==> src/rtl/cordic_mmio_ctrl_if.sv <==
// TinyQV peripheral-slot bus: one access per cycle, data_ready always high.
interface cordic_mmio_ctrl_if;
  logic [5:0]  address;
  logic [31:0] data_in;
  logic [1:0]  data_write_n;
  logic [1:0]  data_read_n;
  logic [31:0] data_out;
  logic        data_ready;

  modport master (
    output address, data_in, data_write_n, data_read_n,
    input  data_out, data_ready
  );

  modport slave (
    input  address, data_in, data_write_n, data_read_n,
    output data_out, data_ready
  );
endinterface

==> src/rtl/cordic_mmio_ctrl.sv <==
// CPU register front-end for the CORDIC engine: launches one run per START write, watchdogs it, captures results.
// Reads are combinational, writes take effect on the next edge; the bus never stalls (data_ready tied high).
module cordic_mmio_ctrl #(
  parameter int FIXED_WIDTH    = 16,
  parameter int TIMEOUT_CYCLES = 63
) (
  input  logic                   clk,
  input  logic                   rst_n,
  cordic_mmio_ctrl_if.slave      bus,
  output logic                   user_interrupt,
  output logic                   eng_start,
  output logic                   eng_is_rotating,
  output logic [1:0]             eng_mode,
  output logic [3:0]             eng_alpha,
  output logic [FIXED_WIDTH-1:0] eng_A,
  output logic [FIXED_WIDTH-1:0] eng_B,
  input  logic [FIXED_WIDTH-1:0] eng_out1,
  input  logic [FIXED_WIDTH-1:0] eng_out2,
  input  logic                   eng_done
);

  typedef enum logic [1:0] {
    ST_IDLE   = 2'd0,
    ST_LAUNCH = 2'd1,
    ST_WAIT   = 2'd2
  } state_e;

  localparam logic [7:0] TIMEOUT_LIM = 8'(TIMEOUT_CYCLES);

  state_e      state_q, state_d;
  logic [7:0]  cnt_q, cnt_d;
  logic [8:1]  ctrl_q, ctrl_d;
  logic [31:0] ops_q, ops_d;
  logic [31:0] result_q, result_d;
  logic        done_q, done_d;
  logic        err_q, err_d;
  logic        ovr_q, ovr_d;

  logic        wr_en, rd_en;
  logic [3:0]  reg_sel;
  logic        wr_ctrl, wr_ops, wr_stat, start_wr;
  logic [31:0] ctrl_wr;
  logic [31:0] rdata;
  logic        unused_bits;

  // Byte/half/word write: merge new data into the held register under a lane mask.
  function automatic logic [31:0] merge_wr(input logic [31:0] old_val,
                                           input logic [31:0] wdat,
                                           input logic [1:0]  wr_n);
    logic [31:0] mask;
    case (wr_n)
      2'b00:   mask = 32'h0000_00ff;
      2'b01:   mask = 32'h0000_ffff;
      2'b10:   mask = 32'hffff_ffff;
      default: mask = 32'h0000_0000;
    endcase
    return (old_val & ~mask) | (wdat & mask);
  endfunction

  assign wr_en    = (bus.data_write_n != 2'b11);
  assign rd_en    = (bus.data_read_n != 2'b11);
  assign reg_sel  = bus.address[5:2];
  assign wr_ctrl  = wr_en && (reg_sel == 4'd0);
  assign wr_ops   = wr_en && (reg_sel == 4'd1);
  assign wr_stat  = wr_en && (reg_sel == 4'd3);
  assign start_wr = wr_ctrl && bus.data_in[0];

  always_comb begin
    state_d   = state_q;
    cnt_d     = cnt_q;
    ctrl_d    = ctrl_q;
    ops_d     = ops_q;
    result_d  = result_q;
    done_d    = done_q;
    err_d     = err_q;
    ovr_d     = ovr_q;
    eng_start = 1'b0;
    ctrl_wr   = merge_wr({23'b0, ctrl_q, 1'b0}, bus.data_in, bus.data_write_n);

    if (wr_ctrl) ctrl_d = ctrl_wr[8:1];
    if (wr_ops)  ops_d  = merge_wr(ops_q, bus.data_in, bus.data_write_n);
    if (wr_stat) begin
      done_d = done_q & ~bus.data_in[1];
      err_d  = err_q  & ~bus.data_in[2];
      ovr_d  = ovr_q  & ~bus.data_in[3];
    end

    // Set events are applied after the W1C clears so a same-cycle set wins.
    case (state_q)
      ST_IDLE: begin
        if (start_wr) begin
          state_d = ST_LAUNCH;
          done_d  = 1'b0;
          err_d   = 1'b0;
          ovr_d   = 1'b0;
        end
      end
      ST_LAUNCH: begin
        eng_start = 1'b1;
        cnt_d     = 8'd0;
        state_d   = ST_WAIT;
        if (start_wr) ovr_d = 1'b1;
      end
      ST_WAIT: begin
        cnt_d = cnt_q + 8'd1;
        if (start_wr) ovr_d = 1'b1;
        if (eng_done) begin
          result_d = {16'(eng_out2), 16'(eng_out1)};
          done_d   = 1'b1;
          state_d  = ST_IDLE;
        end else if (cnt_q + 8'd1 == TIMEOUT_LIM) begin
          err_d   = 1'b1;
          state_d = ST_IDLE;
        end
      end
      default: state_d = ST_IDLE;
    endcase
  end

  always_ff @(posedge clk) begin
    if (!rst_n) begin
      state_q  <= ST_IDLE;
      cnt_q    <= '0;
      ctrl_q   <= '0;
      ops_q    <= '0;
      result_q <= '0;
      done_q   <= 1'b0;
      err_q    <= 1'b0;
      ovr_q    <= 1'b0;
    end else begin
      state_q  <= state_d;
      cnt_q    <= cnt_d;
      ctrl_q   <= ctrl_d;
      ops_q    <= ops_d;
      result_q <= result_d;
      done_q   <= done_d;
      err_q    <= err_d;
      ovr_q    <= ovr_d;
    end
  end

  always_comb begin
    rdata = 32'h0;
    case (reg_sel)
      4'd0:    rdata = {23'b0, ctrl_q, 1'b0};
      4'd1:    rdata = ops_q;
      4'd2:    rdata = result_q;
      4'd3:    rdata = {28'b0, ovr_q, err_q, done_q, (state_q != ST_IDLE)};
      default: rdata = 32'h0;
    endcase
  end

  assign bus.data_out    = rd_en ? rdata : 32'h0;
  assign bus.data_ready  = 1'b1;
  assign user_interrupt  = ctrl_q[8] & (done_q | err_q);
  assign eng_is_rotating = ctrl_q[1];
  assign eng_mode        = ctrl_q[3:2];
  assign eng_alpha       = ctrl_q[7:4];
  assign eng_A           = ops_q[FIXED_WIDTH-1:0];
  assign eng_B           = ops_q[16 +: FIXED_WIDTH];

  assign unused_bits = &{1'b0, ctrl_wr[31:9], ctrl_wr[0], bus.address[1:0]};

endmodule

==> src/flat_wrapper.sv <==
// flat-port wrapper written by rule: the top's interface ports become plain ports
module cordic_mmio_ctrl_flat 
#(
  parameter int FIXED_WIDTH    = 16,
  parameter int TIMEOUT_CYCLES = 63
)
  (clk, rst_n, user_interrupt, eng_start, eng_is_rotating, eng_mode, eng_alpha, eng_A, eng_B, eng_out1, eng_out2, eng_done, bus_address, bus_data_in, bus_data_write_n, bus_data_read_n, bus_data_out, bus_data_ready);
  cordic_mmio_ctrl_if bus_i ();
  input  logic clk;
  input  logic rst_n;
  output logic user_interrupt;
  output logic eng_start;
  output logic eng_is_rotating;
  output logic [1:0] eng_mode;
  output logic [3:0] eng_alpha;
  output logic [FIXED_WIDTH-1:0] eng_A;
  output logic [FIXED_WIDTH-1:0] eng_B;
  input  logic [FIXED_WIDTH-1:0] eng_out1;
  input  logic [FIXED_WIDTH-1:0] eng_out2;
  input  logic eng_done;
  input wire logic [$bits(bus_i.address)-1:0] bus_address;
  input wire logic [$bits(bus_i.data_in)-1:0] bus_data_in;
  input wire logic [$bits(bus_i.data_write_n)-1:0] bus_data_write_n;
  input wire logic [$bits(bus_i.data_read_n)-1:0] bus_data_read_n;
  output wire logic [$bits(bus_i.data_out)-1:0] bus_data_out;
  output wire logic [$bits(bus_i.data_ready)-1:0] bus_data_ready;
  assign bus_i.address = bus_address;
  assign bus_i.data_in = bus_data_in;
  assign bus_i.data_write_n = bus_data_write_n;
  assign bus_i.data_read_n = bus_data_read_n;
  assign bus_data_out = bus_i.data_out;
  assign bus_data_ready = bus_i.data_ready;
  cordic_mmio_ctrl #(.FIXED_WIDTH(FIXED_WIDTH), .TIMEOUT_CYCLES(TIMEOUT_CYCLES)) u_core (.clk(clk), .rst_n(rst_n), .bus(bus_i), .user_interrupt(user_interrupt), .eng_start(eng_start), .eng_is_rotating(eng_is_rotating), .eng_mode(eng_mode), .eng_alpha(eng_alpha), .eng_A(eng_A), .eng_B(eng_B), .eng_out1(eng_out1), .eng_out2(eng_out2), .eng_done(eng_done));
endmodule
==> config.mk <==
export PLATFORM = ihp-sg13g2
export DESIGN_NAME = cordic_mmio_ctrl_flat
export DESIGN_NICKNAME = d
export VERILOG_FILES = /design/src/rtl/cordic_mmio_ctrl_if.sv /design/src/rtl/cordic_mmio_ctrl.sv /design/src/flat_wrapper.sv
export SDC_FILE = /design/constraint.sdc
export NUM_CORES = 1
export LEC_CHECK = 0
export BUFFER_PORTS_ARGS = -buffer_cell sg13g2_buf_4
export CAP_MARGIN = 20
export CORE_UTILIZATION = 45
export CTS_BUF_LIST = sg13g2_buf_8 sg13g2_buf_16
export CTS_CLUSTER_DIAMETER = 100
export DETAILED_ROUTE_END_ITERATION = 8
export PLACE_DENSITY_LB_ADDON = 0.3
export SLEW_MARGIN = 25
export SYNTH_ARGS = -nofsm -noshare
export SYNTH_HDL_FRONTEND = slang
export SYNTH_SLANG_ARGS = --single-unit
==> constraint.sdc <==
create_clock -name clk -period 2.4 [get_ports clk]
set_clock_uncertainty 0.15 [all_clocks]
set_input_delay 0.48 -clock clk [delete_from_list [all_inputs] [get_ports clk]]
set_output_delay 0.48 -clock clk [all_outputs]
set_load 0.05 [all_outputs]
==> ihp-sg13g2_excerpts/config.mk <==
# From ihp-sg13g2/config.mk (excerpt)
# The design's config.mk overrides what is set with ?=.
export DONT_USE_CELLS += \
sg13g2_lgcp_1 \
sg13g2_sighold \
sg13g2_slgcp_1 \
sg13g2_dfrbp_2
export IO_PLACER_V ?= Metal2
export IO_PLACER_H ?= Metal3
export CORE_MARGIN ?= 17.5
export PLACE_DENSITY ?= 0.65
export MIN_ROUTING_LAYER    ?= Metal2
export MAX_ROUTING_LAYER    ?= Metal5
==> ihp-sg13g2_excerpts/tech.lef <==
# From ihp-sg13g2/lef/sg13g2_tech.lef (excerpt)
LAYER Metal2
  TYPE ROUTING ;
  DIRECTION VERTICAL ;
  PITCH 0.48 ;
  WIDTH 0.20 ;
END Metal2
LAYER Metal3
  TYPE ROUTING ;
  DIRECTION HORIZONTAL ;
  PITCH 0.42 ;
  WIDTH 0.20 ;
END Metal3
LAYER Metal4
  TYPE ROUTING ;
  DIRECTION VERTICAL ;
  PITCH 0.48 ;
  WIDTH 0.20 ;
END Metal4
LAYER Metal5
  TYPE ROUTING ;
  DIRECTION HORIZONTAL ;
  PITCH 0.42 ;
  WIDTH 0.20 ;
END Metal5
# From ihp-sg13g2/lef/sg13g2_stdcell.lef (excerpt)
SITE CoreSite
  CLASS CORE ;
  SIZE 0.48 BY 3.78 ;
END CoreSite
==> ihp-sg13g2_excerpts/setRC.tcl <==
# From ihp-sg13g2/setRC.tcl (excerpt)
# Resistance in kohm and capacitance in pF, per um of wire. Final timing uses extracted values instead.
set_layer_rc -layer Metal2 -resistance 2.53519E-03 -capacitance 1.69121E-04
set_layer_rc -layer Metal3 -resistance 1.54329E-03 -capacitance 1.82832E-04
set_layer_rc -layer Metal4 -resistance 6.31424E-04 -capacitance 1.66454E-04
set_layer_rc -layer Metal5 -resistance 6.84051E-04 -capacitance 8.57431E-05
set_wire_rc -signal -resistance 2.07259E-03 -capacitance 1.73072E-04
set_wire_rc -clock -resistance 2.48603E-03 -capacitance 1.44812E-04
==> ihp-sg13g2_excerpts/cells.lib <==
/* Parts of the Liberty data used for synthesis and timing (excerpt, values as in the source).
   Cells: for some kinds of gate, the type with the most total area after synthesis of run 1. Some
   cells of the worst setup path after synthesis of run 1 are included. Delay tables are given for
   some arcs of that path, cut to the rows and columns near its slews and loads. Of an arc's
   conditions, only those that set its delay on the path are kept. Other cells, attributes and
   tables are omitted. */
/* ihp-sg13g2/lib/sg13g2_stdcell_typ_1p20V_25C.lib */
library (sg13g2_stdcell_typ_1p20V_25C) {
  delay_model : table_lookup;
  capacitive_load_unit (1,pf);
  leakage_power_unit : "1pW";
  time_unit : "1ns";
  voltage_unit : "1V";
  input_threshold_pct_fall : 50;
  input_threshold_pct_rise : 50;
  nom_temperature : 25;
  nom_voltage : 1.2;
  output_threshold_pct_fall : 50;
  output_threshold_pct_rise : 50;
  slew_lower_threshold_pct_fall : 20;
  slew_lower_threshold_pct_rise : 20;
  slew_upper_threshold_pct_fall : 80;
  slew_upper_threshold_pct_rise : 80;
  operating_conditions (sg13g2_stdcell_typ_1p20V_25C) {
    process : 1;
    temperature : 25;
    voltage : 1.2;
  }
  lu_table_template (TIMING_DELAY_7x7ds1) {
    variable_1 : input_net_transition;
    variable_2 : total_output_net_capacitance;
  }
  cell (sg13g2_a21oi_1) {
    area : 9.072;
    cell_leakage_power : 114.477;
    pin (Y) {
      direction : "output";
      function : "!((A1*A2)+B1)";
    }
    pin (A1) {
      direction : "input";
      capacitance : 0.00301392;
    }
    pin (A2) {
      direction : "input";
      capacitance : 0.00304949;
    }
    pin (B1) {
      direction : "input";
      capacitance : 0.00287829;
    }
  }
  cell (sg13g2_a22oi_1) {
    area : 10.8486;
    pin (Y) {
      direction : "output";
      function : "!((A1*A2)+(B1*B2))";
      timing () {
        related_pin : "B1";
        timing_sense : negative_unate;
        timing_type : combinational;
        when : "(A1 * !A2)";
        cell_fall (TIMING_DELAY_7x7ds1) {
          index_1 ("0.0186, 0.0966");
          index_2 ("0.001, 0.0234");
          values ( \
            "0.0392895, 0.132523", \
            "0.0650739, 0.169775" \
          );
        }
      }
    }
    pin (A1) {
      direction : "input";
      capacitance : 0.00310361;
    }
    pin (A2) {
      direction : "input";
      capacitance : 0.00309569;
    }
    pin (B1) {
      direction : "input";
      capacitance : 0.00303787;
    }
    pin (B2) {
      direction : "input";
      capacitance : 0.00301539;
    }
  }
  cell (sg13g2_buf_16) {
    area : 45.36;
    pin (X) {
      direction : "output";
      function : "A";
      timing () {
        related_pin : "A";
        timing_sense : positive_unate;
        timing_type : combinational;
        cell_rise (TIMING_DELAY_7x7ds1) {
          index_1 ("0.0186, 0.0966");
          index_2 ("0.001, 0.3744");
          values ( \
            "0.0559696, 0.129942", \
            "0.09361, 0.168776" \
          );
        }
      }
    }
    pin (A) {
      direction : "input";
      capacitance : 0.0170499;
    }
  }
  cell (sg13g2_buf_8) {
    area : 23.5872;
    pin (X) {
      direction : "output";
      function : "A";
      timing () {
        related_pin : "A";
        timing_sense : positive_unate;
        timing_type : combinational;
        cell_rise (TIMING_DELAY_7x7ds1) {
          index_1 ("0.174, 0.3294");
          index_2 ("0.001, 0.1872");
          values ( \
            "0.118276, 0.194256", \
            "0.153844, 0.234287" \
          );
        }
      }
    }
    pin (A) {
      direction : "input";
      capacitance : 0.00856578;
    }
  }
  cell (sg13g2_dfrbpq_1) {
    area : 48.9888;
    cell_leakage_power : 510.516;
    pin (Q) {
      direction : "output";
      function : "IQ";
    }
    pin (CLK) {
      direction : "input";
      capacitance : 0.00276968;
    }
    pin (D) {
      direction : "input";
      capacitance : 0.00141962;
    }
    pin (RESET_B) {
      direction : "input";
      capacitance : 0.00508666;
    }
    ff (IQ,IQN) {
      clear : "RESET_B'";
      clocked_on : "CLK";
      next_state : "D";
    }
  }
  cell (sg13g2_inv_8) {
    area : 18.144;
    pin (Y) {
      direction : "output";
      function : "!(A)";
      timing () {
        related_pin : "A";
        timing_sense : negative_unate;
        timing_type : combinational;
        cell_fall (TIMING_DELAY_7x7ds1) {
          index_1 ("0.0186, 0.0966");
          index_2 ("0.001, 0.1872");
          values ( \
            "0.0159371, 0.0723144", \
            "0.0310848, 0.117886" \
          );
        }
      }
    }
    pin (A) {
      direction : "input";
      capacitance : 0.0224507;
    }
  }
  cell (sg13g2_nand3_1) {
    area : 9.072;
    cell_leakage_power : 87.1848;
    pin (Y) {
      direction : "output";
      function : "!(A*B*C)";
    }
    pin (A) {
      direction : "input";
      capacitance : 0.00287977;
    }
    pin (B) {
      direction : "input";
      capacitance : 0.00300949;
    }
    pin (C) {
      direction : "input";
      capacitance : 0.00297917;
    }
  }
  cell (sg13g2_nor2_1) {
    area : 7.2576;
    pin (Y) {
      direction : "output";
      function : "!(A+B)";
      timing () {
        related_pin : "B";
        timing_sense : negative_unate;
        timing_type : combinational;
        cell_rise (TIMING_DELAY_7x7ds1) {
          index_1 ("0.0186, 0.0966, 0.174");
          index_2 ("0.039, 0.0648");
          values ( \
            "0.257977, 0.406183", \
            "0.293381, 0.442158", \
            "0.327929, 0.476635" \
          );
        }
      }
    }
    pin (A) {
      direction : "input";
      capacitance : 0.00304068;
    }
    pin (B) {
      direction : "input";
      capacitance : 0.00291906;
    }
  }
  cell (sg13g2_o21ai_1) {
    area : 9.072;
    cell_leakage_power : 126.64;
    pin (Y) {
      direction : "output";
      function : "!((A1+A2)*B1)";
    }
    pin (A1) {
      direction : "input";
      capacitance : 0.00337155;
    }
    pin (A2) {
      direction : "input";
      capacitance : 0.0033406;
    }
    pin (B1) {
      direction : "input";
      capacitance : 0.00320963;
    }
  }
}
* Word level (Yosys, flattened, before mapping)
Cells that the tools add are included. W data, S select, Z words.
Word-level totals: logic and storage cells 72, input bits 77, bits in registers 85
Cells by class: bitwise logic cells 16, equal/unequal tests 12, $add $sub $neg 1, reduce and logical (&&, ||, !) cells 12, multiplexer cells 23
Operators with widths (number):
- $pmux W32 S4 | 1
- $pmux W32 S3 | 1
- $and A32 B32 Y32 | 2
- $mux W32 | 2
- $not A32 Y32 | 1
- $or A32 B32 Y32 | 1
- $and A9 B9 Y9 | 2
- $pmux W8 S2 | 1
- $mux W1 | 11
- $not A9 Y9 | 1
- $or A9 B9 Y9 | 1
- $add A8 B1 Y8 const B | 1
- $eq A4 B2 Y1 const B | 2
- $eq A8 B6 Y1 const B | 1
- $mux W2 | 3
- $pmux W1 S2 | 3
- $pmux W2 S3 | 1
- $and A1 B1 Y1 | 4
- $eq A2 B1 Y1 const B | 2
- $eq A2 B2 Y1 const B | 2
- $eq A4 B1 Y1 const B | 1
- $logic_and A1 B1 Y1 | 4
- $logic_not A2 Y1 | 2
- $logic_not A4 Y1 | 1
- 8 further kinds | 13

* Logic depth before layout (Yosys ltp)
Gate-level depths: netlist of run 1.
word-level depth 6, depth in mapped cells 7

* Worst setup path after synthesis of run 1
OpenSTA, ideal clock, no wires.
path type input port to output port, start point in bus_address[3], end point out bus_data_out[10], required time 1.770 ns, data arrival time 1.424 ns, stages on the path 6, path slack 0.346 ns, path through buf_16 -> inv_8 -> nor4_2 -> buf_8 -> a22oi_1 -> nor2_1
Between the ends: longest elaborated chain between the ends 3, elaborated cells between the ends (all ways) 6
Ends and longest elaborated chain:
- start: declaration | line flat_wrapper.sv:21 | input wire logic [$bits(bus_i.address)-1:0] bus_address;
- $eq A4 B2 Y1, or another cell as far along | line cordic_mmio_ctrl.sv:144 | case (reg_sel)
- $pmux W32 S4 (*) | line cordic_mmio_ctrl.sv:144
- $mux W32 (*) | line cordic_mmio_ctrl.sv:153 | assign bus.data_out = rd_en ? rdata : 32'h0;
- end: declaration | line flat_wrapper.sv:25 | output wire logic [$bits(bus_i.data_out)-1:0] bus_data_out;
Mark *: on every way between the ends. The rest lies on a longest branch, timed or not.

* Worst setup path in the final report of run 1
start point in bus_address[3], end point out bus_data_out[4]
The elaborated chain is that of the path after synthesis.

* Use of the excerpt's cells after synthesis of run 1
Instances and area:
- dfrbpq_1 | number 85, total area 4164.0 um^2
- nand3_1 | number 73, total area 662.3 um^2
- a21oi_1 | number 72, total area 653.2 um^2
- a22oi_1 | number 33, total area 358.0 um^2
- o21ai_1 | number 32, total area 290.3 um^2
- nor2_1 | number 35, total area 254.0 um^2
- buf_8 | number 6, total area 141.5 um^2
- buf_16 | number 1, total area 45.4 um^2
- inv_8 | number 1, total area 18.1 um^2
- types not in the excerpt (20) | number 201, total area 1687.4 um^2
- total | number 539, total area 8274.2 um^2

* Cell delays on the worst setup path before layout of run 1
OpenSTA, ideal clock, no wires.
Start of the path: path type input port to output port, arrival at the input port 0.4800 ns
Arc by arc:
- buf_16 | arc A -> X, edges rise -> rise, input slew 0.0000 ns, fanout 8, output load 0.0529 pF, cell delay 0.0572 ns, output arrival 0.5372 ns
- inv_8 | arc A -> Y, edges rise -> fall, input slew 0.0262 ns, fanout 5, output load 0.0170 pF, cell delay 0.0225 ns, output arrival 0.5598 ns
- nor4_2 | arc B -> Y, edges fall -> rise, input slew 0.0143 ns, fanout 5, output load 0.0324 pF, cell delay 0.2935 ns, output arrival 0.8532 ns
- buf_8 | arc A -> X, edges rise -> rise, input slew 0.3265 ns, fanout 10, output load 0.0318 pF, cell delay 0.1665 ns, output arrival 1.0197 ns
- a22oi_1 | arc B1 -> Y, edges rise -> fall, input slew 0.0429 ns, fanout 1, output load 0.0028 pF, cell delay 0.0553 ns, output arrival 1.0750 ns
- nor2_1 | arc B -> Y, edges fall -> rise, input slew 0.0801 ns, fanout 1, output load 0.0500 pF, cell delay 0.3493 ns, output arrival 1.4243 ns
At the end point: data arrival time 1.4243 ns, required time 1.7700 ns, path slack 0.3457 ns

==> results of run 1 <==
==> worst max-delay path, cell delays in order <==
cell,delay [ns]
buf_4,0.11
inv_8,0.04
nor4_2,0.33
buf_1,0.25
a22oi_1,0.14
a21oi_1,0.11
buf_4,0.15
==> per-stage QoR <==
step / area (um2) / hold WS (ns) / total power (uW)
global placement: 10900 / 0.138 / 2140
global route: 11700 / 0.164 / 3700
floorplan: 8890 / 0.128 / 2050
CTS: 11700 / 0.152 / 3620
detailed placement: 10900 / 0.144 / 2140
finish: 11700 / 0.152 / 3600
==> worst max path at each step <==
stage	cells after the start	start	endpoint
after CTS	7	bus_address[3]	bus_data_out[4]
final	7	bus_address[3]	bus_data_out[4]
after global placement	7	bus_address[3]	bus_data_out[4]
after floorplan	6	bus_address[3]	bus_data_out[10]
after global routing	7	bus_address[3]	bus_data_out[4]
after detailed placement	7	bus_address[3]	bus_data_out[4]
==> logic make-up after synthesis <==
family | after synthesis | synth area share
mux | 4 | 0.00877
simple gates | 236 | 0.239
compound gates | 140 | 0.163
other cells | 1 | 0.000877
flops | 85 | 0.503
buf+inv | 71 | 0.0818
xor+xnor | 2 | 0.00351
==> placed cells by master, fill, tap and decap left out, types with 2 or more instances in the layout <==
cell	Yosys	layout
buf_4	0	149
nand2_1	89	89
tiehi	1	86
dfrbpq_1	85	85
nand3_1	73	73
a21oi_1	72	72
buf_1	35	64
nor2_1	35	35
a22oi_1	33	33
o21ai_1	32	32
inv_1	10	21
buf_16	1	16
nand4_1	7	7
and2_1	5	5
nor2b_1	5	5
mux2_1	4	4
nor3_1	4	4
or2_1	4	4
a21oi_2	3	3
nand2b_1	3	3
nor4_1	3	3
nor4_2	2	2
nand2_2	2	2
xor2_1	2	2
or4_1	2	2
==> registers in the layout, summed over array words and instances (netlist names) <==
signal           flops
u_core.err_q         1
u_core.done_q        1
u_core.result_q     32
u_core.cnt_q         8
u_core.ops_q        32
u_core.state_q       2
u_core.ovr_q         1
u_core.ctrl_q        8
==> layer usage <==
metal / up-vias / track usage / wire length [um]
Metal2: 2079 / 0.259 / 11000
Metal5: - / 0 / 0
Metal4: 0 / 0.000157 / 787
Metal3: 138 / 0.143 / 8800
Metal1: 2372 / - / -
==> power by group through the flow <==
| stage | Sequential [uW] | Clock (uW) | Combinational [uW] |
|---|---|---|---|
| after global routing | 1940 | 1550 | 212 |
| after CTS | 1940 | 1490 | 191 |
| after global placement | 1950 | 0 | 187 |
| after floorplan | 1960 | 0 | 85.9 |
| after detailed placement | 1950 | 0 | 190 |
| final | 1940 | 1470 | 194 |
==> cell type report <==
class | instances | share of cell area
sequential | 85 | 0.355
multi-input combinational | 382 | 0.292
timing repair buffer | 214 | 0.225
clock buffer | 17 | 0.0639
tie | 86 | 0.0532
inverter | 11 | 0.00619
clock inverter | 11 | 0.00510
==> key figures, run 1 <==
Drt
  • Drt total wl: approximately 21000 um
  • DR iter-0 viols: approximately 220
  • Wirelength per Cell: 25.5 um
  • Routed Antenna Nets: 0
  • DRT Pass-1 Iters: 4
  • Vias/cell: roughly 5.7
  • Drt drc: 0
  • Detailed-route via count: approximately 4.6k

Floorplan
  • Tapcell Cnt: 0
  • Core box area: 17800 um2
  • Die width: ~170 um
  • Die area: 29100 um2
  • Die H: around 170 um
  • Rows: 35
  • IO Count: 151
  • Starting density of the core: 0.464

Placement
  • Port bufs: ~150
  • Post-Place Cells: slightly below 800
  • Dpl ws: between 0.15 and 0.2 ns
  • RePlAce Congestion: just under 0.6
  • Dpl hpwl: 16900 um

Clocking
  • Clock tree buffer depth: 2
  • CTS sink count: 85
  • H-tree depth: 4
  • Post-CTS Setup Bufs: 0
  • Later-pin clock latency in the skew report: 0.29 ns
  • Clk root buf: buf_8
  • Clock tree from TritonCTS: built
  • Num CTS Buffers: 17
  • Resized cells post-CTS: 0
  • Clock transition at path regs: 0.03 ns
  • Hold-fix buffers, CTS: 0

STA
  • Final hold vios: 0
  • Max-fanout violation count: 1
  • RSZ-0062 raised after global routing: no
  • Slew Limit Fails: 0
  • Setup violators final: 0
  • Fin crit period: between 2 and 2.5 ns
  • Setup_tns: 0 ns
  • Max Clk Rate: 446 MHz
  • Worst slew pin tran: between 0.4 and 0.5 ns
  • Max_slew headroom: 0.801
  • Fin worst setup slack: roughly 0.16 ns
  • Final period util: 0.935

Synthesis
  • Synth area leader: dfrbpq_1
  • Synthesized area per cell: between 15 and 20 um2
  • Post-synth top area share: 0.503
  • Register area share after synthesis: 0.503
  • Syn Std Cell Area: between 8000 and 9000 um2
  • Most frequently used flop master after synthesis: dfrbpq_1
  • Synthesized instance count: 539
  • Yosys reg bits: 85
  • Unique masters post-synth: 29
  • Synth area leaders: dfrbpq_1, nand3_1, a21oi_1
  • Synth Warn #: 1
  • Synth cell count leaders: nand2_1, dfrbpq_1, nand3_1
  • Most frequent cell after synthesis: nand2_1

Power
  • Clock share of power: 0.408
  • Int Pwr: approximately 3000 uW
  • Max VDD drop: between 3000 and 4000 uV
  • Leakage power: ~0.46 uW
  • P per Cell Area: around 310 nW/um2
  • Share of power burned in registers: 0.538
  • Sw Share: 0.159
  • Combinational share of power: 0.054
  • Sw power: roughly 570 uW

Finish
  • Post-Layout Cell Count: about 810
  • Layout Nets: 874
  • Fin util: 0.658
  • Layout cell share with drive strength beyond 1: 0.218
  • Filler Cell Count: roughly 900
  • # diodes: 0
  • P&R area growth vs syn: 41.8%
  • Sequential cell area: around 4200 um2
  • Multi-input logic area: 3430 um2

Global routing
  • Total gr overflow: 0
  • GRT Util Overall: 0.0974
  • Number of global-route vias before repair: 4590
  • Initial antenna violation count: 0
  • Pin count of the biggest net entering global routing: 17
  • First-pass GRT wire length: 31700 um

Status
  • Status: complete, but fails checks
  • Failing checks: max-fanout violations

Hold path
  • Worst Hold Launch: u_core.result_q[13]
  • Worst Hold End: u_core.result_q[13]
  • Hold WC Path Type: reg2reg
  • Hold Path Cell Cnt: 2

Worst setup path
  • Reg2reg start: u_core.state_q[1]
  • Crit path max fanout: 8
  • Crit Path Category: in2out
  • Worst Path Arrival: ~1.6 ns
  • Reg-to-Reg End: u_core.result_q[8]
  • Startpoint Class: primary input
  • Critical Path End Type: primary output
  • Minimum setup slack among reg-to-reg paths: 0.59 ns
  • Cells on worst reg2reg path: 8
  • Worst path required time: 1.77 ns

Flow run
  • Total of max-cap violations: 0
No activity file was read; power rests on OpenSTA's default activity.
==> run 2: changes to the inputs <==
CORE_UTILIZATION = 57   (was 45)
==> run 2 against run 1 <==
Effect of this change:
- the flow still finishes with violations (max-fanout violations)
- cell area about the same
- count of clock-buffer cells in the layout unchanged
- first-iteration DRC count up 75%
- largest cell class unchanged
==> key figures, run 2 (synthesized netlist as in run 1, its figures left out) <==
Worst setup path
  • Cells on worst reg2reg path: 7 (-1)
  • Slowest-stage cell, CP: and3_1
  • Reg-to-Reg End: u_core.result_q[8]
  • Crit-path max cell delay: 0.24 ns (-0.09 ns)
  • Buffers & Inverters on Critical Path: 4 (unchanged)
  • Critical Path Sink: bus_data_out[16]
  • CP top delay family: buffers and inverters
  • Worst path cell trace: buf_4, nor2_2, and3_1, buf_8, buf_1, a22oi_1, nor2_1, buf_4
  • Worst Path Arrival: 1.64 ns (+0.03 ns)
  • Crit Path Category: in2out
  • Worst path most repeated cell: buf_4
  • Critical Path End Type: primary output
  • Worst path required time: 1.77 ns (about the same)
  • Startpoint Class: primary input
  • Minimum setup slack among reg-to-reg paths: 0.72 ns (+0.13 ns)
  • Crit path max fanout: 8 (unchanged)
  • Crit path depth: 8 (+1)
  • Critical path origin: bus_address[4]
  • Reg2reg start: u_core.state_q[0]

Placement
  • RePlAce Congestion: 0.592 (+2.4%)
  • Dpl hpwl: 16400 um (-2.6%)
  • Port bufs: 147 (unchanged)
  • Area post-placement: 10900 um2 (about the same)

STA
  • Setup violators final: 0 (unchanged)
  • Final hold vios: 0 (unchanged)
  • RSZ-0062 raised after global routing: no
  • Max-fanout violation count: 1 (unchanged)
  • Setup_tns: 0 ns (unchanged)
  • Worst slew pin tran: 0.395 ns (-0.102 ns)
  • WHS: 0.151 ns (-0.00113 ns)
  • Max_slew headroom: 0.842 (+0.0408)
  • Max Clk Rate: 440 MHz (-1.3%)
  • Slew Limit Fails: 0 (unchanged)
  • Fin crit period: 2.27 ns (+0.0288 ns)
  • Final period util: 0.947 (+0.0120)

Finish
  • Most frequent cells in the layout: buf_4, nand2_1, tiehi
  • Top Registers: u_core.ops_q x32, u_core.result_q x32
  • Layout cell share with drive strength beyond 1: 0.219 (+0.000271)
  • Final Cell Area: 11700 um2 (about the same)
  • # diodes: 0 (unchanged)
  • Most common cell after layout, fill and taps aside: buf_4
  • P&R area growth vs syn: 41.7% (about the same)
  • Fin util: 0.834 (+0.177)
  • Layout Nets: 873 (-0.11%)

Clocking
  • Later-pin clock latency in the skew report: 0.29 ns (about the same)
  • Post-CTS Setup Bufs: 0 (unchanged)
  • Hold-fix buffers, CTS: 0 (unchanged)
  • Num CTS Buffers: 17 (unchanged)
  • CTS sink count: 85 (unchanged)
  • Clk root buf: buf_8
  • Clock tree buffer depth: 2 (unchanged)
  • Resized cells post-CTS: 0 (unchanged)
  • H-tree depth: 4 (unchanged)
  • Clock transition at path regs: 0.03 ns (about the same)
  • Clock tree from TritonCTS: built

Hold path
  • Hold WC Path Type: reg2reg
  • Worst Hold Launch: u_core.result_q[10]
  • Hold Path Cell Cnt: 2 (unchanged)

Floorplan
  • Rows: 31 (-11%)
  • Starting density of the core: 0.589 (+0.125)
  • Die width: 155 um (-8.9%)
  • Die H: 155 um (-8.9%)
  • IO Count: 151 (unchanged)
  • Die area: 24200 um2 (-17%)
  • Core box area: 14100 um2 (-21%)
  • Tapcell Cnt: 0 (unchanged)

Drt
  • Detailed-route via count: 4808 (+4.8%)
  • DR iter-0 viols: 390 (+75%)
  • Metal4 Wirelength: 1200 um (+52%)
  • DRT Pass-1 Iters: 4 (unchanged)
  • Routed Antenna Nets: 0 (unchanged)
  • Drt total wl: 21100 um (+2.5%)
  • Drt drc: 0 (unchanged)
  • DR WL Metal3: 8630 um (-1.9%)
  • Vias/cell: 5.97 (+4.9%)
  • Wirelength per Cell: 26.2 um (+2.6%)
  • Wl on Metal2: 11300 um (+2.4%)

Global routing
  • GRT Util Overall: 0.121 (+0.0236)
  • Number of global-route vias before repair: 4695 (+2.3%)
  • Initial antenna violation count: 0 (unchanged)
  • Total gr overflow: 0 (unchanged)
  • First-pass GRT wire length: 32900 um (+3.8%)
  • Pin count of the biggest net entering global routing: 17 (unchanged)

Power
  • Int Pwr: 3030 uW (about the same)
  • Leakage power: 0.245 uW (-47%)
  • Combinational share of power: 0.055 (about the same)
  • Share of power burned in registers: 0.537 (about the same)
  • Sw Share: 0.161 (+0.00124)
  • Clock share of power: 0.408 (about the same)
  • Max VDD drop: 4040 uV (+11%)
  • P per Cell Area: 308 nW/um2 (+0.16%)
  • Total chip power: 3610 uW (+0.13%)
  • Sw power: 579 uW (+0.91%)

Flow run
  • Total of max-cap violations: 0 (unchanged)

Status
  • Status: complete, but fails checks
  • Failing checks: max-fanout violations
-- run 2: power groups by stage --
stage	Clock (uW)	Combinational (uW)	Sequential, uW
finish	1470	199	1940
global route	1540	215	1940
CTS	1480	194	1940
detailed placement	0	192	1950
global placement	0	187	1950
floorplan	0	85.9	1960
-- run 2: worst min-delay path by stage --
stage / endpoint / slack (ns)
finish: u_core.result_q[10] / 0.15
global route: u_core.result_q[27] / 0.17
CTS: u_core.result_q[0] / 0.15
detailed placement: u_core.result_q[0] / 0.14
global placement: u_core.result_q[0] / 0.14
floorplan: u_core.result_q[1] / 0.13
-- run 2: per-layer routing --
metal | part of all wire | global-route usage | up-vias
Metal1 | - | - | 2366
Metal2 | 0.53 | 0.332 | 2223
Metal3 | 0.41 | 0.167 | 217
Metal4 | 0.057 | 0.00492 | 2
Metal5 | 0.00038 | 0 | -
-- run 2: area by class of cell --
type | instances | area, um2
tie | 86 | 624
clock buffer | 17 | 749
fill | 508 | 2330
clock inverter | 11 | 59.9
sequential | 85 | 4160
multi-input combinational | 382 | 3430
timing repair buffer | 213 | 2630
inverter | 11 | 72.6
-- run 2: worst reg2reg max path: stages, from the launching register on --
cell      delay [ns]
dfrbpq_1        0.22
buf_1           0.16
nor2b_1         0.20
buf_1           0.21
buf_1           0.21
buf_1           0.17
nand3_1         0.13
a21oi_1         0.10
-- run 2: through the flow --
stage	instances	setup slack, ns
6_report	805	0.127
5_1_grt	805	0.0531
4_1_cts	805	0.153
3_5_place_dp	777	0.172
3_3_place_gp	777	0.287
2_1_floorplan	624	0.346
==> run 3: changes to the inputs <==
--- a/config.mk
+++ b/config.mk
@@ -7,5 +7,4 @@
 export LEC_CHECK = 0
-export BUFFER_PORTS_ARGS = -buffer_cell sg13g2_buf_4
 export CAP_MARGIN = 20
-export CORE_UTILIZATION = 57
+export CORE_UTILIZATION = 56
 export CTS_BUF_LIST = sg13g2_buf_8 sg13g2_buf_16
@@ -13,2 +12,3 @@
 export DETAILED_ROUTE_END_ITERATION = 8
+export DONT_BUFFER_PORTS = 1
 export PLACE_DENSITY_LB_ADDON = 0.3
==> constraint.sdc (replaced) <==
create_clock -name clk -period 2.05 [get_ports clk]
set_clock_uncertainty 0.15 [all_clocks]
set_input_delay 0.1025 -clock clk [delete_from_list [all_inputs] [get_ports clk]]
set_output_delay 0.1025 -clock clk [all_outputs]
set_load 0.05 [all_outputs]
==> run 3 against run 2 <==
Effect of this change:
- the flow still finishes with violations (max-fanout violations)
- non-clock buffer count is 3 lower
- setup slack worse by 0.063 ns
- utilization is 1.1 points higher
- largest power group unchanged
==> key figures, run 3 (synthesized netlist as in run 1, its figures left out) <==
Clocking
  • Post-CTS Setup Bufs: 0 (unchanged)
  • Clock transition at path regs: 0.03 ns (about the same)
  • H-tree depth: 4 (unchanged)
  • Num CTS Buffers: 17 (unchanged)
  • Clk root buf: buf_8
  • Clock tree buffer depth: 2 (unchanged)
  • Clock tree from TritonCTS: built
  • CTS sink count: 85 (unchanged)
  • Later-pin clock latency in the skew report: 0.29 ns (about the same)

Placement
  • RePlAce Congestion: 0.577 (-2.6%)
  • Port bufs: 0 (-100%)
  • Dpl ws: 0.474 ns (+0.302 ns)
  • Dpl hpwl: 14700 um (-11%)

Worst setup path
  • Startpoint Class: primary input
  • Cells on worst reg2reg path: 6 (-1)
  • Reg2reg start: u_core.state_q[0]
  • Worst Path Arrival: 1.73 ns (+0.09 ns)
  • Minimum setup slack among reg-to-reg paths: 0.15 ns (-0.57 ns)
  • Crit Path Category: in2out
  • Critical Path Sink: bus_data_out[30]
  • Critical Path End Type: primary output
  • Crit path max fanout: 8 (unchanged)
  • Worst path required time: 1.80 ns (+0.03 ns)
  • Critical path origin: bus_address[5]
  • Reg-to-Reg End: u_core.result_q[0]

STA
  • Worst slew pin tran: 0.511 ns (+0.115 ns)
  • Max-fanout violation count: 1 (unchanged)
  • Final hold vios: 0 (unchanged)
  • Max Clk Rate: just over 500 MHz
  • Setup violators final: 0 (unchanged)
  • Fin crit period: just under 2 ns
  • Max_slew headroom: 0.796 (-0.0460)
  • Final period util: 0.969
  • Fin worst setup slack: 0.0643 ns (-0.0625 ns)
  • Slew Limit Fails: 0 (unchanged)

Global routing
  • Total gr overflow: 0 (unchanged)
  • First-pass GRT wire length: 35000 um (+6.5%)
  • GRT Util Overall: 0.129 (+0.00812)
  • Pin count of the biggest net entering global routing: 36 (+19)
  • Initial antenna violation count: 0 (unchanged)
  • Number of global-route vias before repair: 4707 (+0.26%)

Floorplan
  • Starting density of the core: 0.584 (-0.00467)
  • Die width: 157 um (+0.69%)
  • Tapcell Cnt: 0 (unchanged)
  • Die H: 157 um (+0.69%)
  • IO Count: 151 (unchanged)
  • Die area: 24500 um2 (+1.4%)
  • Rows: 31 (unchanged)
  • Core box area: 14200 um2 (+0.80%)

Drt
  • DR iter-0 viols: 622 (+59%)
  • DR WL Metal3: 9430 um (+9.3%)
  • Detailed-route via count: 5090 (+5.9%)
  • Wirelength per Cell: 30.3 um (+15%)
  • Drt drc: 0 (unchanged)
  • Vias/cell: 6.35 (+6.3%)
  • DRT Pass-1 Iters: 4 (unchanged)
  • Wl on Metal2: 12800 um (+13%)
  • Metal4 Wirelength: 2030 um (+70%)
  • Routed Antenna Nets: 0 (unchanged)
  • Drt total wl: 24300 um (+15%)

Finish
  • Most frequent cells in the layout: dlygate4sd3_1, nand2_1, tiehi
  • Top Registers: u_core.ops_q x32, u_core.result_q x32
  • Most common cell after layout, fill and taps aside: dlygate4sd3_1
  • P&R area growth vs syn: 44.7%
  • Layout cell share with drive strength beyond 1: 0.0499 (-0.169)
  • Layout Nets: 870 (-0.34%)
  • Filler Cell Count: 453 (-11%)
  • # diodes: 0 (unchanged)

Status
  • Status: complete, but fails checks
  • Failing checks: max-fanout violations

Flow run
  • Total of max-cap violations: 0 (unchanged)

Power
  • Max VDD drop: 6920 uV (+71%)
  • P per Cell Area: 356 nW/um2 (+16%)
  • Total chip power: 4260 uW (+18%)
  • Leakage power: 0.253 uW (+3.3%)

Hold path
  • Hold WC Path Type: in2reg
run 3: cell types whose count changed in the layout (fill, tap and decap cells not counted), sizes merged:
cell | before | now
buf | 230 | 83
dlygate4sd3 | 0 | 144
run 3: final cells by class:
cell class,count,area [um2],area share
clock buffers,17,749,0.0626
clock inverters,11,59.9,0.00500
inverters,11,72.6,0.00606
multi-input cells,382,3480,0.290
flip-flops and latches,85,4160,0.348
tie cells,86,624,0.0521
repair buffers,210,2830,0.236
run 3: metal layers:
metal	part of all wire	up-vias	GRT usage
Metal1	-	2371	-
Metal2	0.53	2432	0.357
Metal3	0.39	285	0.174
Metal4	0.084	2	0.00803
Metal5	0.00087	-	0
run 3: worst min-delay path by stage:
stage / slack (ns) / startpoint / endpoint / cells past startpoint
floorplan: 0.05 / bus_data_in[0] / u_core.state_q[0] / 2
global placement: 0.06 / bus_data_in[29] / u_core.ops_q[29] / 2
detailed placement: 0.06 / bus_data_in[17] / u_core.ops_q[17] / 2
CTS: -0.21 / eng_out2[4] / u_core.result_q[20] / 2
global route: 0.04 / bus_address[4] / u_core.ctrl_q[6] / 4
finish: 0.03 / bus_address[4] / u_core.ctrl_q[7] / 4
run 3: report_power, final:
| part | switching, uW | internal [uW] |
|---|---|---|
| combinational | 109 | 119 |
| sequential | 23.0 | 2260 |
| clock | 567 | 1180 |
run 3: critical path, stage by stage:
cell and delay [ns]:
dlygate4sd3_1 0.42, nor2_2 0.14, and3_1 0.33, buf_1 0.24, a22oi_1 0.11, nor2_1 0.38
run 3: through the flow:
step	utilization	setup TNS [ns]	instance area, um2	instances	hold WS [ns]
2_1_floorplan	-	0	8890	624	0.0514
3_3_place_gp	0.618	0	8760	629	0.0600
3_5_place_dp	0.619	0	8770	630	0.0627
4_1_cts	0.829	0	11700	791	-0.211
5_1_grt	0.845	-0.0103	12000	802	0.0362
6_report	0.845	0	12000	802	0.0273
run 3: timing repair:
action / in CTS / in global routing
gates resized for setup: 0 / 14
hold buffers: 133 / 11
endpoints found under the hold margin: 79 / 11
setup endpoints to repair: 0 / 15
